===== src/rtl/fwd_stall_unit.sv =====
// fwd_stall_unit: forwarding and stall controller for the 5-stage MIPS pipeline.
// Keeps shadow copies of the EX/MEM/WB destinations and their result-ready
// times, applies Tuse/Tnew hazard rules, and tracks the mult/div busy period.
//
// Tnew bookkeeping: the MEM shadow stores the EX tnew already decremented on
// entry, so that stored value is directly the Tnew seen from ID (ALU -> 0,
// load -> 1), and a MEM result is ready to forward when the stored value is 0.
module fwd_stall_unit #(
    parameter int AW      = 5,
    parameter int NSRC    = 2,
    parameter int MUL_LAT = 5,
    parameter int DIV_LAT = 10
) (
    input  logic              clk,
    input  logic              rst_n,
    input  logic              id_valid,
    input  logic [NSRC*AW-1:0] id_src,
    input  logic [NSRC*2-1:0]  id_tuse,
    input  logic [AW-1:0]      id_dst,
    input  logic               id_wen,
    input  logic [1:0]         id_tnew,
    input  logic               id_md_start,
    input  logic               id_md_div,
    input  logic               id_md_use,
    output logic               stall,
    output logic [NSRC*2-1:0]  fwd_id,
    output logic [NSRC*2-1:0]  fwd_ex,
    output logic               md_busy
);

    localparam int CW = $clog2(DIV_LAT + 1);

    localparam logic [1:0] SEL_RF  = 2'b00;
    localparam logic [1:0] SEL_MEM = 2'b10;
    localparam logic [1:0] SEL_WB  = 2'b01;

    // EX shadow
    logic [NSRC*AW-1:0] ex_src;
    logic [NSRC*2-1:0]  ex_tuse;
    logic [AW-1:0]      ex_dst;
    logic               ex_wen;
    logic [1:0]         ex_tnew;
    // MEM shadow
    logic [AW-1:0]      mem_dst;
    logic               mem_wen;
    logic [1:0]         mem_tnew;
    // WB shadow
    logic [AW-1:0]      wb_dst;
    logic               wb_wen;

    logic [CW-1:0]      md_count;

    logic ex_live, mem_live, wb_live;
    logic data_stall, md_stall, advance;

    // An entry that writes register 0 (or does not write at all) never matches.
    assign ex_live  = ex_wen  && (ex_dst  != '0);
    assign mem_live = mem_wen && (mem_dst != '0);
    assign wb_live  = wb_wen  && (wb_dst  != '0);

    assign md_busy  = (md_count != '0);
    assign md_stall = id_valid && id_md_use && md_busy;
    assign stall    = data_stall || md_stall;
    assign advance  = id_valid && !stall;

    function automatic logic hit(input logic          live,
                                 input logic [AW-1:0] dst,
                                 input logic [AW-1:0] src,
                                 input logic [1:0]    tuse);
        return live && (dst == src) && (tuse != 2'd3);
    endfunction

    // Hazard detection and forwarding selects for the ID and EX operands.
    always_comb begin
        data_stall = 1'b0;
        fwd_id     = '0;
        fwd_ex     = '0;
        for (int k = 0; k < NSRC; k++) begin
            if (id_valid) begin
                if (hit(ex_live, ex_dst, id_src[k*AW +: AW], id_tuse[k*2 +: 2]) &&
                    (ex_tnew > id_tuse[k*2 +: 2]))
                    data_stall = 1'b1;
                if (hit(mem_live, mem_dst, id_src[k*AW +: AW], id_tuse[k*2 +: 2]) &&
                    (mem_tnew > id_tuse[k*2 +: 2]))
                    data_stall = 1'b1;
            end

            if (hit(mem_live, mem_dst, id_src[k*AW +: AW], id_tuse[k*2 +: 2]) &&
                (mem_tnew == 2'd0))
                fwd_id[k*2 +: 2] = SEL_MEM;
            else if (hit(wb_live, wb_dst, id_src[k*AW +: AW], id_tuse[k*2 +: 2]))
                fwd_id[k*2 +: 2] = SEL_WB;
            else
                fwd_id[k*2 +: 2] = SEL_RF;

            if (hit(mem_live, mem_dst, ex_src[k*AW +: AW], ex_tuse[k*2 +: 2]) &&
                (mem_tnew == 2'd0))
                fwd_ex[k*2 +: 2] = SEL_MEM;
            else if (hit(wb_live, wb_dst, ex_src[k*AW +: AW], ex_tuse[k*2 +: 2]))
                fwd_ex[k*2 +: 2] = SEL_WB;
            else
                fwd_ex[k*2 +: 2] = SEL_RF;
        end
    end

    // Shadow pipeline: WB <- MEM, MEM <- EX (tnew counts down), EX <- ID or bubble.
    always_ff @(posedge clk or negedge rst_n) begin
        if (!rst_n) begin
            ex_src   <= '0;
            ex_tuse  <= '1;
            ex_dst   <= '0;
            ex_wen   <= 1'b0;
            ex_tnew  <= 2'd0;
            mem_dst  <= '0;
            mem_wen  <= 1'b0;
            mem_tnew <= 2'd0;
            wb_dst   <= '0;
            wb_wen   <= 1'b0;
        end else begin
            wb_dst   <= mem_dst;
            wb_wen   <= mem_wen;
            mem_dst  <= ex_dst;
            mem_wen  <= ex_wen;
            mem_tnew <= (ex_tnew == 2'd0) ? 2'd0 : ex_tnew - 2'd1;
            if (advance) begin
                ex_src  <= id_src;
                ex_tuse <= id_tuse;
                ex_dst  <= id_dst;
                ex_wen  <= id_wen;
                ex_tnew <= id_tnew;
            end else begin
                // Bubble: unused operands so the EX selects stay at register file.
                ex_src  <= '0;
                ex_tuse <= '1;
                ex_dst  <= '0;
                ex_wen  <= 1'b0;
                ex_tnew <= 2'd0;
            end
        end
    end

    // Mult/div busy down-counter; a start entering EX reloads it over a decrement.
    always_ff @(posedge clk or negedge rst_n) begin
        if (!rst_n) begin
            md_count <= '0;
        end else if (advance && id_md_start) begin
            md_count <= id_md_div ? CW'(DIV_LAT) : CW'(MUL_LAT);
        end else if (md_count != '0) begin
            md_count <= md_count - CW'(1);
        end
    end

endmodule


===== config.mk =====
export PLATFORM = ihp-sg13g2
export DESIGN_NAME = fwd_stall_unit
export DESIGN_NICKNAME = d
export VERILOG_FILES = /design/src/rtl/fwd_stall_unit.sv
export SDC_FILE = /design/constraint.sdc
export NUM_CORES = 1
export LEC_CHECK = 0
export BUFFER_PORTS_ARGS = -buffer_cell sg13g2_buf_2
export CORE_MARGIN = 20
export CORE_UTILIZATION = 50
export CTS_CLUSTER_DIAMETER = 100
export DETAILED_ROUTE_END_ITERATION = 7
export GPL_ROUTABILITY_DRIVEN = 0
export PLACE_DENSITY_LB_ADDON = 0.08
export SETUP_SLACK_MARGIN = 0.15
export SLEW_MARGIN = 10
export SYNTH_ARGS = -nofsm -noshare
export SYNTH_HDL_FRONTEND = slang
export SYNTH_SLANG_ARGS = --single-unit

===== constraint.sdc =====
create_clock -name clk -period 1.3 [get_ports clk]
set_clock_uncertainty 0.05 [all_clocks]
set_input_delay 0.26 -clock clk [delete_from_list [all_inputs] [get_ports clk]]
set_output_delay 0.26 -clock clk [all_outputs]
set_load 0.005 [all_outputs]

# Yosys cells after proc, flatten, opt, wreduce, memory -nomap -nowiden
# Index checks and enable logic that the tools add are counted.
# word_totals
elab_cells	98
register_bits	40
input_bits	28
# op_classes
mux	23
n_addsub	2
magnitude_cmp	4
n_reduce_logical	44
eq_ne	14
# op_table
operator	count
$eq A5 B5 Y1	10
$logic_and A1 B1 Y1	35
$mux W4	4
$reduce_bool A5 Y1	3
$mux W2	6
$mux W1	11
$mux W10	1
$gt A2 B2 Y1	4
$ne A2 B2 Y1 const B	4
$mux W5	1
$logic_not A2 Y1	2
$reduce_bool A4 Y1	1
$sub A4 B1 Y4 const B	1
$reduce_bool A2 Y1	1
$sub A2 B1 Y2 const B	1
$logic_not A1 Y1	1
$logic_or A1 B1 Y1	1

# Depth between registers and ports, before layout
# Gate-level depths: netlist of run 1.
# depth
ltp_word	16
depth_mapped	8
ltp_nobuf	6

# Least setup slack after synthesis of run 1
# No wires, ideal clock.
# synth_path
kind	register -> register
start	register mem_dst[2]
end	register md_count[1]
n_path_buf	0
t_arrival_ps	1211
period_less_slack_ps	1379
setup_slack_ps	-79
path_stages_with_launch	7
required_time_ps	1132
setup_time_ps	118
path_cell_list	dfrbpq_1 or4_1 o21ai_1 nor3_1 a22oi_1 nand4_1 mux2_1
# synth_between
elab_chain_len	15
elab_cells_between_ends	21
# synth_lines
item	line	text
start: declaration	44	logic [AW-1:0] mem_dst;
start signal: assignment	122	mem_dst <= ex_dst;
$reduce_bool A5 Y1	58	assign mem_live = mem_wen && (mem_dst != '0);
$logic_and A1 B1 Y1	58	
$logic_and A1 B1 Y1 (2 in a row)	70	return live && (dst == src) && (tuse != 2'd3);
$logic_and A1 B1 Y1	83	if (hit(mem_live, mem_dst, id_src[k*AW +: AW], id_tuse[k*2 +: 2]) &&
$mux W1	83	
$mux W1	79	if (id_valid) begin
$mux W1	80	if (hit(ex_live, ex_dst, id_src[k*AW +: AW], id_tuse[k*2 +: 2]) &&
$mux W1	83	
$mux W1 *	79	
$logic_or A1 B1 Y1 *	63	assign stall = data_stall || md_stall;
$logic_not A1 Y1 *	64	assign advance = id_valid && !stall;
$logic_and A1 B1 Y1 *	64	
$logic_and A1 B1 Y1 *	146	end else if (advance && id_md_start) begin
$mux W4 or $reduce_bool A2 Y1 (tied branches)	-	
end signal: assignment	147	md_count <= id_md_div ? CW'(DIV_LAT) : CW'(MUL_LAT);
end signal: assignment	149	md_count <= md_count - CW'(1);
end: declaration	51	logic [CW-1:0] md_count;
# Every way passes the cells marked *; elsewhere a longest branch is shown, timed or not.
# A chain may end at the register's enable or synchronous reset.

# Final worst setup path of run 1
# layout_path
start	register mem_dst[4]
end	output port fwd_id[0]
# layout_between
elab_chain_len	6
elab_cells_between_ends	7
# layout_lines
item	line	text
$reduce_bool A5 Y1	58	
$logic_and A1 B1 Y1	58	
$logic_and A1 B1 Y1 * (2 in a row)	70	
$logic_and A1 B1 Y1 *	88	if (hit(mem_live, mem_dst, id_src[k*AW +: AW], id_tuse[k*2 +: 2]) &&
$mux W2 *	88	
end: declaration	26	output logic [NSRC*2-1:0] fwd_id,
# Marks and branches as above.

==> metrics.yaml, run 1 <==
place:
  dp_hpwl_um: 5940
  dp_cells: 286
  portBuffers: 37
min_path:
  hp-start: "id_dst[4]"
  whs_endpoint: "ex_dst[4]$_DFF_PN0_"
  min_path_type: "primary input to flop"
  min_path_cells: 2
synthesis:
  yosys.area.top_type: "dfrbpq_1"
  postSynthAreaPerCell_sq_um: 19.0
  synth_cell_type_count: 26
  ys_seq_area_frac: 0.526
  synth_area_sq_um: 3720
  synthCells: 196
  synth-main-ff-cell: "dfrbpq_1"
  yosys-top-cells-area: "dfrbpq_1 53%, xnor2_1 14%, and2_1 5.8%"
  syn_nets: 224
  synth_common_cells: "40 x dfrbpq_1, 37 x xnor2_1, 24 x and2_1"
  yosysTopAreaCellShare: 0.526
  synth-seq-cells: 40
  yosys_warnings: 1
  synth.most_common_cell: "dfrbpq_1"
cells_and_area:
  fillerInstances: 323
  areaGrowthSynthToFinish_pct: 34.1
  nNetsFinal: 342
  layout-drive-gt1-share: 0.270
  final_util: 0.699
  final_cells: 319
  antenna_cells: 0
die:
  taps: 0
  die_h_um: 126
  die_w_um: 126
  ios: 38
  start_util: 0.521
  fp.dieArea_sq_um: 16000
  placementRows: 22
  core_area_sq_um: 7150
grt:
  grt_pass1_wl_um: 12200
  gr-total-overflow: 0
  grt_max_degree: 9
  track_usage: 0.0712
  antenna_found_initial: 0
  grt_pass1_vias: 1835
sta:
  slew_headroom: 0.914
  final_max_slew_viol_count: 0
  finalCritPeriodShare: 1.23
  fin_ws_ns: -0.300
  fin_tns_setup_ns: -7.52
  setup_violations: 35
  fmax_mhz: 625
  rsz0062_at_grt: "yes"
  drv_fanout: 0
  layout_min_cycle_time_ns: 1.60
  hold_viol_final: 0
  tightestPinTransition_ns: 0.216
routing:
  postRouteAntennaNets: 0
  dr.pass1.iters: 4
  drtIter0Drc: 74
  via_per_inst: 5.64
  drc_errors: 0
  avgRoutedWirePerCell_um: 24.3
  vias: 1800
  wirelength_um: 7760
pwr:
  ir_worst_vdd_mv: 7.93
  powerDensity_nw_per_um2: 670
  p_comb_frac: 0.224
  power_frac_seq: 0.597
  swShare: 0.209
  intPower_w: 0.00265
  p_leak_nw: 169
  p_switching_w: 0.000698
  clockPowerShare: 0.179
critical_path:
  start_kind: "flop"
  path_class: "flop to output port"
  cp.arrival_ns: 1.29
  r2r-end: "ex_src[6]$_DFF_PN0_"
  crit_fanout: 3
  crit_path_end_kind: "output port"
  required_ns: 0.99
  r2r_slack_ns: -0.21
  r2r_start: "mem_dst[1]$_DFF_PN0_"
  rr_worst_depth: 10
clock_tree:
  h-tree-depth: 3
  cts-root-buf: "buf_4"
  cts_buffers: 9
  cts.sinks: 40
  ctsLongestPathBuffers: 2
  clkSlewWorstSetupHoldPaths_ns: 0.05
  cts_hold_buf: 0
  cts_tree: "done"
  worstSkewPairLatency_ns: 0.23
run_status:
  status: "complete, but fails checks"
  violations: "setup timing"
flow_run:
  drv_cap: 0
## cell families after synthesis
logic type,synth area share
xor gates and xnor gates,0.191
DFF,0.526
AOI/OAI and AO/OA,0.0472
buffers and inverters,0.0200
muxes,0.0244
and+or+nand+nor,0.191
## routing by layer
layer | up-vias | wire [um] | GRT usage
Metal3 | 49 | 2920 | 0.0961
Metal4 | 0 | 206 | 0.000901
Metal1 | 942 | - | -
Metal5 | - | 0 | 0
Metal2 | 809 | 4640 | 0.202
## power by group through the flow
| stage | Combinational (W) | Sequential, W | Clock (W) |
|---|---|---|---|
| floorplan | 0.000389 | 0.00200 | 0 |
| global placement | 0.000608 | 0.00199 | 0 |
| detailed placement | 0.000635 | 0.00200 | 0 |
| CTS | 0.000722 | 0.00199 | 0.000609 |
| global route | 0.000818 | 0.00201 | 0.000654 |
| finish | 0.000750 | 0.00200 | 0.000599 |
## layout make-up
cell class                 instances  area, sq um  area share
clock buffer                      16          181      0.0363
sequential                        40         1980       0.396
inverter                           9         50.8      0.0102
timing repair buffer             110         1010       0.202
multi-input combinational        144         1780       0.355
## worst max-delay path, stage by stage, from the launching register on
cell,delay (ns)
dfrbpq_2,0.20
buf_8,0.08
xnor2_1,0.09
nand4_1,0.19
a221oi_1,0.16
buf_1,0.11
and2_2,0.11
nor4_2,0.04
buf_2,0.08
## repair_timing
action	in CTS	in global routing
resized for setup	24	5
pin swaps	20	7
setup buffers	12	5
setup endpoints to repair	36	36
## worst max path at each step
stage                                    start                 endpoint  slack, ns
after global placement               id_src[3]      ex_src[1]$_DFF_PN0_      -0.16
after floorplan           mem_dst[4]$_DFF_PN0_  md_count[1]$_DFFE_PN0P_      -0.03
after global routing      mem_dst[4]$_DFF_PN0_                fwd_id[0]      -0.37
after detailed placement             id_src[3]  md_count[1]$_DFFE_PN0P_      -0.21
after CTS                 mem_dst[1]$_DFF_PN0_                fwd_id[0]      -0.27
final                     mem_dst[4]$_DFF_PN0_                fwd_id[0]      -0.30
## metrics by stage
step | instance area, sq um | total power, W | hold WS, ns | worst slack, ns
finish | 5000 | 0.00335 | 0.129 | -0.300
global route | 5000 | 0.00348 | 0.110 | -0.369
CTS | 4950 | 0.00332 | 0.120 | -0.272
detailed placement | 4520 | 0.00263 | 0.153 | -0.205
global placement | 4520 | 0.00260 | 0.147 | -0.158
floorplan | 3810 | 0.00239 | 0.143 | -0.0300
## state kept, by name, indices dropped and copies added (netlist names)
register / flops
ex_src: 10
ex_dst: 5
mem_dst: 5
wb_dst: 5
ex_tuse: 4
md_count: 4
ex_tnew: 2
mem_tnew: 2
ex_wen: 1
mem_wen: 1
wb_wen: 1
## placed cells by master, fill, tap and decap left out, drive strengths merged
cell type  count
or3            1
nand4         10
nor2           7
inv            9
and2          24
a22oi          1
or2            2
and4           1
and3           1
o21ai          4
nand2b         2
dfrbpq        40
nor4           8
a21o           1
nor2b          8
mux2           5
or4            2
nor3           4
a21oi          8
xnor2         37
xor2          12
a221oi         3
nand2          3
buf          126
(Power assumes the default switching activity.)
==> run 2: changes to the inputs <==
--- a/config.mk
+++ b/config.mk
@@ -7,7 +7,7 @@
 export LEC_CHECK = 0
 export BUFFER_PORTS_ARGS = -buffer_cell sg13g2_buf_2
 export CORE_MARGIN = 20
-export CORE_UTILIZATION = 50
+export CORE_UTILIZATION = 60
 export CTS_CLUSTER_DIAMETER = 100
 export DETAILED_ROUTE_END_ITERATION = 7
 export GPL_ROUTABILITY_DRIVEN = 0
==> constraint.sdc (replaced) <==
create_clock -name clk -period 2.1 [get_ports clk]
set_clock_uncertainty 0.05 [all_clocks]
set_input_delay 0.42 -clock clk [delete_from_list [all_inputs] [get_ports clk]]
set_output_delay 0.42 -clock clk [all_outputs]
set_load 0.005 [all_outputs]
==> run 2 against run 1 <==
Against the previous run:
- the flow now finishes without violations
- via count is 16% lower
- worst setup slack better by 0.56 ns
- register-to-register slack better by 0.64 ns
- wire length is 16% lower
- clock power is 49% lower
- final area is 15% lower
- critical path depth is 2 lower
- non-clock buffer count is 64 lower
- largest cell class unchanged
- largest power group unchanged
- highest routed layer is now Metal5
==> metrics.yaml, run 2 (same netlist as run 1, synthesis figures left out) <==
clock_tree:
  cts-root-buf: "buf_4"
  cts_tree: "done"
  worstSkewPairLatency_ns: 0.22  # about the same
  cts_hold_buf: 0  # unchanged
  cts.sinks: 40  # unchanged
  h-tree-depth: 3  # unchanged
  clkSlewWorstSetupHoldPaths_ns: 0.04  # about the same
  cts_buffers: 9  # unchanged
  ctsLongestPathBuffers: 2  # unchanged
sta:
  layout_min_cycle_time_ns: 1.84
  finalCritPeriodShare: 0.877
  slew_headroom: 0.864  # -0.0495
  tightestPinTransition_ns: 0.340  # +0.124 ns
  fin_ws_ns: 0.257  # +0.557 ns
  drv_fanout: 0  # unchanged
  worst_hold_slack_ns: 0.162  # +0.0322 ns
  fin_tns_setup_ns: 0  # +7.52 ns
  hold_viol_final: 0  # unchanged
  final_max_slew_viol_count: 0  # unchanged
  setup_violations: 0  # -100%
  rsz0062_at_grt: "no"
  fmax_mhz: 543
min_path:
  min_path_type: "flop to flop"
grt:
  antenna_found_initial: 0  # unchanged
  grt_pass1_vias: 1549  # -16%
  grt-busiest-layer: "Metal2"
  use_metal2: 0.196  # -0.00665
  use_metal3: 0.0908  # -0.00532
  grt_pass1_wl_um: 10300  # -15%
  gr-total-overflow: 0  # unchanged
  track_usage: 0.0681  # -0.00312
  grt_max_degree: 9  # unchanged
  metal4_usage: 0  # -0.000901
cells_and_area:
  nNetsFinal: 278  # -19%
  largest_register_ffs: 10  # unchanged
  layout-drive-gt1-share: 0.214  # -0.0559
  regMostFlops: "ex_src"
  layout_common_cells: "37 x xnor2_1, 37 x dfrbpq_1, 37 x buf_2"
  areaGrowthSynthToFinish_pct: 13.7
  antenna_cells: 0  # unchanged
die:
  ios: 38  # unchanged
  start_util: 0.630  # +0.108
  die_h_um: 119  # -6.0%
  die_w_um: 119  # -6.0%
  placementRows: 20  # -9.1%
  taps: 0  # unchanged
  core_area_sq_um: 5910  # -17%
  fp.dieArea_sq_um: 14100  # -12%
routing:
  dr.pass1.iters: 4  # unchanged
  postRouteAntennaNets: 0  # unchanged
  via_per_inst: 6.10  # +8.1%
  vias: 1513  # -16%
  drc_errors: 0  # unchanged
  drtIter0Drc: 55  # -26%
  avgRoutedWirePerCell_um: 26.3  # +7.9%
  wirelength_um: 6510  # -16%
critical_path:
  crit_fanout: 6  # +3
  required_ns: 1.63  # +0.64 ns
  path_class: "flop to output port"
  start_kind: "flop"
  crit_path_end_kind: "output port"
  cp.arrival_ns: 1.37  # +0.08 ns
place:
  place_worst_setup_slack_ns: 0.360  # +0.565 ns
  dp_hpwl_um: 5210  # -12%
  portBuffers: 37  # unchanged
pwr:
  powerDensity_nw_per_um2: 441  # -34%
  ir_worst_vdd_mv: 3.50  # -56%
  power_w: 0.00187  # -44%
  p_leak_nw: 129  # -24%
run_status:
  status: "complete, no violations"
flow_run:
  drv_cap: 0  # unchanged
run 2: layout make-up:
class | count | area [sq um]
Timing Repair Buffer | 46 | 401
Fill cell | 270 | 1680
Multi-Input combinational cell | 144 | 1690
Clock buffer | 9 | 131
Inverter | 9 | 49.0
Sequential cell | 40 | 1970
run 2: worst max-delay path, stage by stage, from the launching register on:
cell,delay [ns]
dfrbpq_1,0.26
or4_1,0.20
o21ai_1,0.19
nor3_1,0.09
and2_1,0.10
nor4_1,0.18
buf_2,0.13
run 2: layer usage:
layer,vias up,wire length [um]
Metal5,-,2
Metal4,2,297
Metal3,46,2480
Metal2,662,3730
Metal1,803,-
run 2: metrics by stage:
step	utilization	instance area, sq um	cells
final	0.716	4240	248
after global routing	0.716	4240	248
after CTS	0.714	4220	247
after detailed placement	0.692	4090	238
after global placement	0.692	4090	238
after floorplan	-	3720	196
run 2: report_power, final:
| group | internal [W] | switching, W |
|---|---|---|
| logic | 0.000177 | 0.000138 |
| clock network | 0.000157 | 0.000150 |
| registers | 0.00117 | 0.0000726 |
run 2: timing repair:
action | in CTS | in global routing
setup endpoints to repair | 0 | 3
setup buffers | 0 | 1
gates resized for setup | 0 | 3
run 2: final timing paths:
check	from	endpoint	slack, ns	depth (start not counted)
max	mem_dst[0]$_DFF_PN0_	fwd_id[0]	0.26	6
min	ex_wen$_DFF_PN0_	mem_wen$_DFF_PN0_	0.16	0
max reg2reg	mem_dst[0]$_DFF_PN0_	md_count[3]$_DFFE_PN0P_	0.43	7
min reg2reg	ex_wen$_DFF_PN0_	mem_wen$_DFF_PN0_	0.16	0
max in group asynchronous	rst_n	ex_tuse[2]$_DFF_PN1_	1.19	3
min in group asynchronous	rst_n	md_count[2]$_DFFE_PN0P_	0.35	1
==> run 3: changes to the inputs <==
--- a/config.mk
+++ b/config.mk
@@ -6,13 +6,16 @@
 export NUM_CORES = 1
 export LEC_CHECK = 0
 export BUFFER_PORTS_ARGS = -buffer_cell sg13g2_buf_2
+export CELL_PAD_IN_SITES_DETAIL_PLACEMENT = 1
+export CELL_PAD_IN_SITES_GLOBAL_PLACEMENT = 1
 export CORE_MARGIN = 20
-export CORE_UTILIZATION = 60
+export CORE_UTILIZATION = 49
 export CTS_CLUSTER_DIAMETER = 100
 export DETAILED_ROUTE_END_ITERATION = 7
 export GPL_ROUTABILITY_DRIVEN = 0
 export PLACE_DENSITY_LB_ADDON = 0.08
 export SETUP_SLACK_MARGIN = 0.15
+export SKIP_LAST_GASP = 1
 export SLEW_MARGIN = 10
 export SYNTH_ARGS = -nofsm -noshare
 export SYNTH_HDL_FRONTEND = slang
==> run 3 against run 2 <==
Against the previous run:
- wire length rose by 9.1%
- clock-buffer cell count unchanged
- core utilization shrank 13 points
- largest cell class unchanged
- highest routed layer is now Metal4
==> metrics.yaml, run 3 (same netlist as run 1, synthesis figures left out) <==
grt:
  grt_max_degree: 9  # unchanged
  gr-total-overflow: 0  # unchanged
  grt_pass1_wl_um: 11100  # +7.1%
  antenna_found_initial: 0  # unchanged
  use_metal3: 0.0898  # -0.000935
  use_metal2: 0.178  # -0.0173
  grt-busiest-layer: "Metal2"
  metal4_usage: 0  # unchanged
  track_usage: 0.0642  # -0.00391
  grt_pass1_vias: 1617  # +4.4%
cells_and_area:
  final_design_area_no_fill_sq_um: 4250  # +0.39%
  layout-drive-gt1-share: 0.216  # +0.00229
  final_util: 0.589  # -0.128
  regMostFlops: "ex_src"
  layout_common_cells: "37 x xnor2_1, 37 x buf_2, 36 x dfrbpq_1"
  areaGrowthSynthToFinish_pct: 14.2
  largest_register_ffs: 10  # unchanged
  nNetsFinal: 280  # +0.72%
  antenna_cells: 0  # unchanged
die:
  core_area_sq_um: 7220  # +22%
  ios: 38  # unchanged
  taps: 0  # unchanged
  placementRows: 22  # +10%
  start_util: 0.516  # -0.114
  fp.dieArea_sq_um: 16200  # +15%
  die_h_um: 127  # +7.1%
  die_w_um: 127  # +7.1%
sta:
  slew_headroom: 0.881  # +0.0162
  drv_fanout: 0  # unchanged
  hold_viol_final: 0  # unchanged
  rsz0062_at_grt: "no"
  fin_tns_setup_ns: 0  # unchanged
  final_max_slew_viol_count: 0  # unchanged
  finalCritPeriodShare: 0.892  # +0.0149
  setup_violations: 0  # unchanged
  layout_min_cycle_time_ns: 1.87  # +0.0313 ns
  tightestPinTransition_ns: 0.299  # -0.0407 ns
  fmax_mhz: 534  # -1.7%
place:
  dp_hpwl_um: 5680  # +9.0%
  portBuffers: 37  # unchanged
  dpl-instance-area_sq_um: 4100  # +0.18%
critical_path:
  start_kind: "flop"
  r2r_slack_ns: 0.39  # -0.04 ns
  crit_fanout: 6  # unchanged
  required_ns: 1.63  # about the same
  crit_path_end_kind: "output port"
  r2r-end: "ex_src[6]$_DFF_PN0_"
  rr_worst_depth: 8  # +1
  path_class: "flop to output port"
  cp.arrival_ns: 1.40  # +0.03 ns
  r2r_start: "mem_dst[2]$_DFF_PN0_"
min_path:
  whs_endpoint: "mem_wen$_DFF_PN0_"
  hp-start: "ex_wen$_DFF_PN0_"
  min_path_cells: 0  # unchanged
  min_path_type: "flop to flop"
routing:
  wl_metal3_um: 2740  # +10%
  via_per_inst: 6.02  # -1.3%
  vias: 1505  # -0.53%
  wirelength_um: 7100  # +9.1%
  dr.pass1.iters: 4  # unchanged
  postRouteAntennaNets: 0  # unchanged
  avgRoutedWirePerCell_um: 28.4  # +8.2%
  drtIter0Drc: 76  # +38%
  drc_errors: 0  # unchanged
  dr_wl_metal4_um: 66  # -78%
  wl_metal2_um: 4300  # +15%
clock_tree:
  clkSlewWorstSetupHoldPaths_ns: 0.04  # about the same
  cts_tree: "done"
  ctsLongestPathBuffers: 2  # unchanged
  cts-root-buf: "buf_4"
  worstSkewPairLatency_ns: 0.22  # about the same
  cts.sinks: 40  # unchanged
  cts_buffers: 9  # unchanged
  h-tree-depth: 3  # unchanged
pwr:
  p_leak_nw: 182  # +41%
  ir_worst_vdd_mv: 3.41  # -2.7%
  powerDensity_nw_per_um2: 441  # +0.13%
flow_run:
  drv_cap: 0  # unchanged
run_status:
  status: "complete, no violations"
==> run 3: layout make-up <==
type                       instances  area [sq um]
sequential                        40          1970
multi-input combinational        144          1690
fill                             475          2970
inverter                           9          49.0
clock buffer                       9           131
timing repair buffer              48           415
==> run 3: worst max-delay path by stage <==
stage               cells past startpoint         to                  from  slack [ns]
floorplan                               5      stall             id_src[3]        0.65
global placement                        7      stall             id_src[0]        0.37
detailed placement                      7      stall             id_src[1]        0.32
CTS                                     6  fwd_id[2]  mem_dst[4]$_DFF_PN0_        0.18
global route                            7      stall  mem_dst[2]$_DFF_PN0_        0.15
finish                                  6  fwd_id[2]  mem_dst[2]$_DFF_PN0_        0.23
==> run 3: metal layers <==
metal   share of wire  up-vias
Metal1              -      807
Metal2           0.61      678
Metal4         0.0093        0
Metal3           0.39       20
Metal5              0        -
==> run 3: where the power goes <==
| part | switching [W] | total, W | internal, W |
|---|---|---|---|
| Clock | 0.000156 | 0.000313 | 0.000157 |
| Combinational | 0.000137 | 0.000314 | 0.000178 |
| Sequential | 0.0000759 | 0.00125 | 0.00117 |
| Total | 0.000369 | 0.00188 | 0.00151 |
==> run 3: timing repair <==
action | CTS | global route
hold buffers | 0 | 0
pin swaps | 1 | 1
setup endpoints to repair | 1 | 7
setup buffers | 2 | 0
resized for setup | 0 | 4
==> run 3: critical path, stage by stage, from the launching register on <==
cell	delay, ns
dfrbpq_2	0.23
or4_1	0.22
o21ai_1	0.18
nor3_1	0.09
and2_1	0.11
nor4_1	0.21
buf_2	0.14
==> run 3: per-stage QoR <==
stage	total power (W)	setup slack (ns)	hold WS [ns]	instances
2_1_floorplan	0.00146	0.645	0.143	196
3_3_place_gp	0.00156	0.366	0.148	239
3_5_place_dp	0.00157	0.317	0.150	239
4_1_cts	0.00189	0.184	0.156	250
5_1_grt	0.00195	0.150	0.175	250
6_report	0.00188	0.226	0.156	250
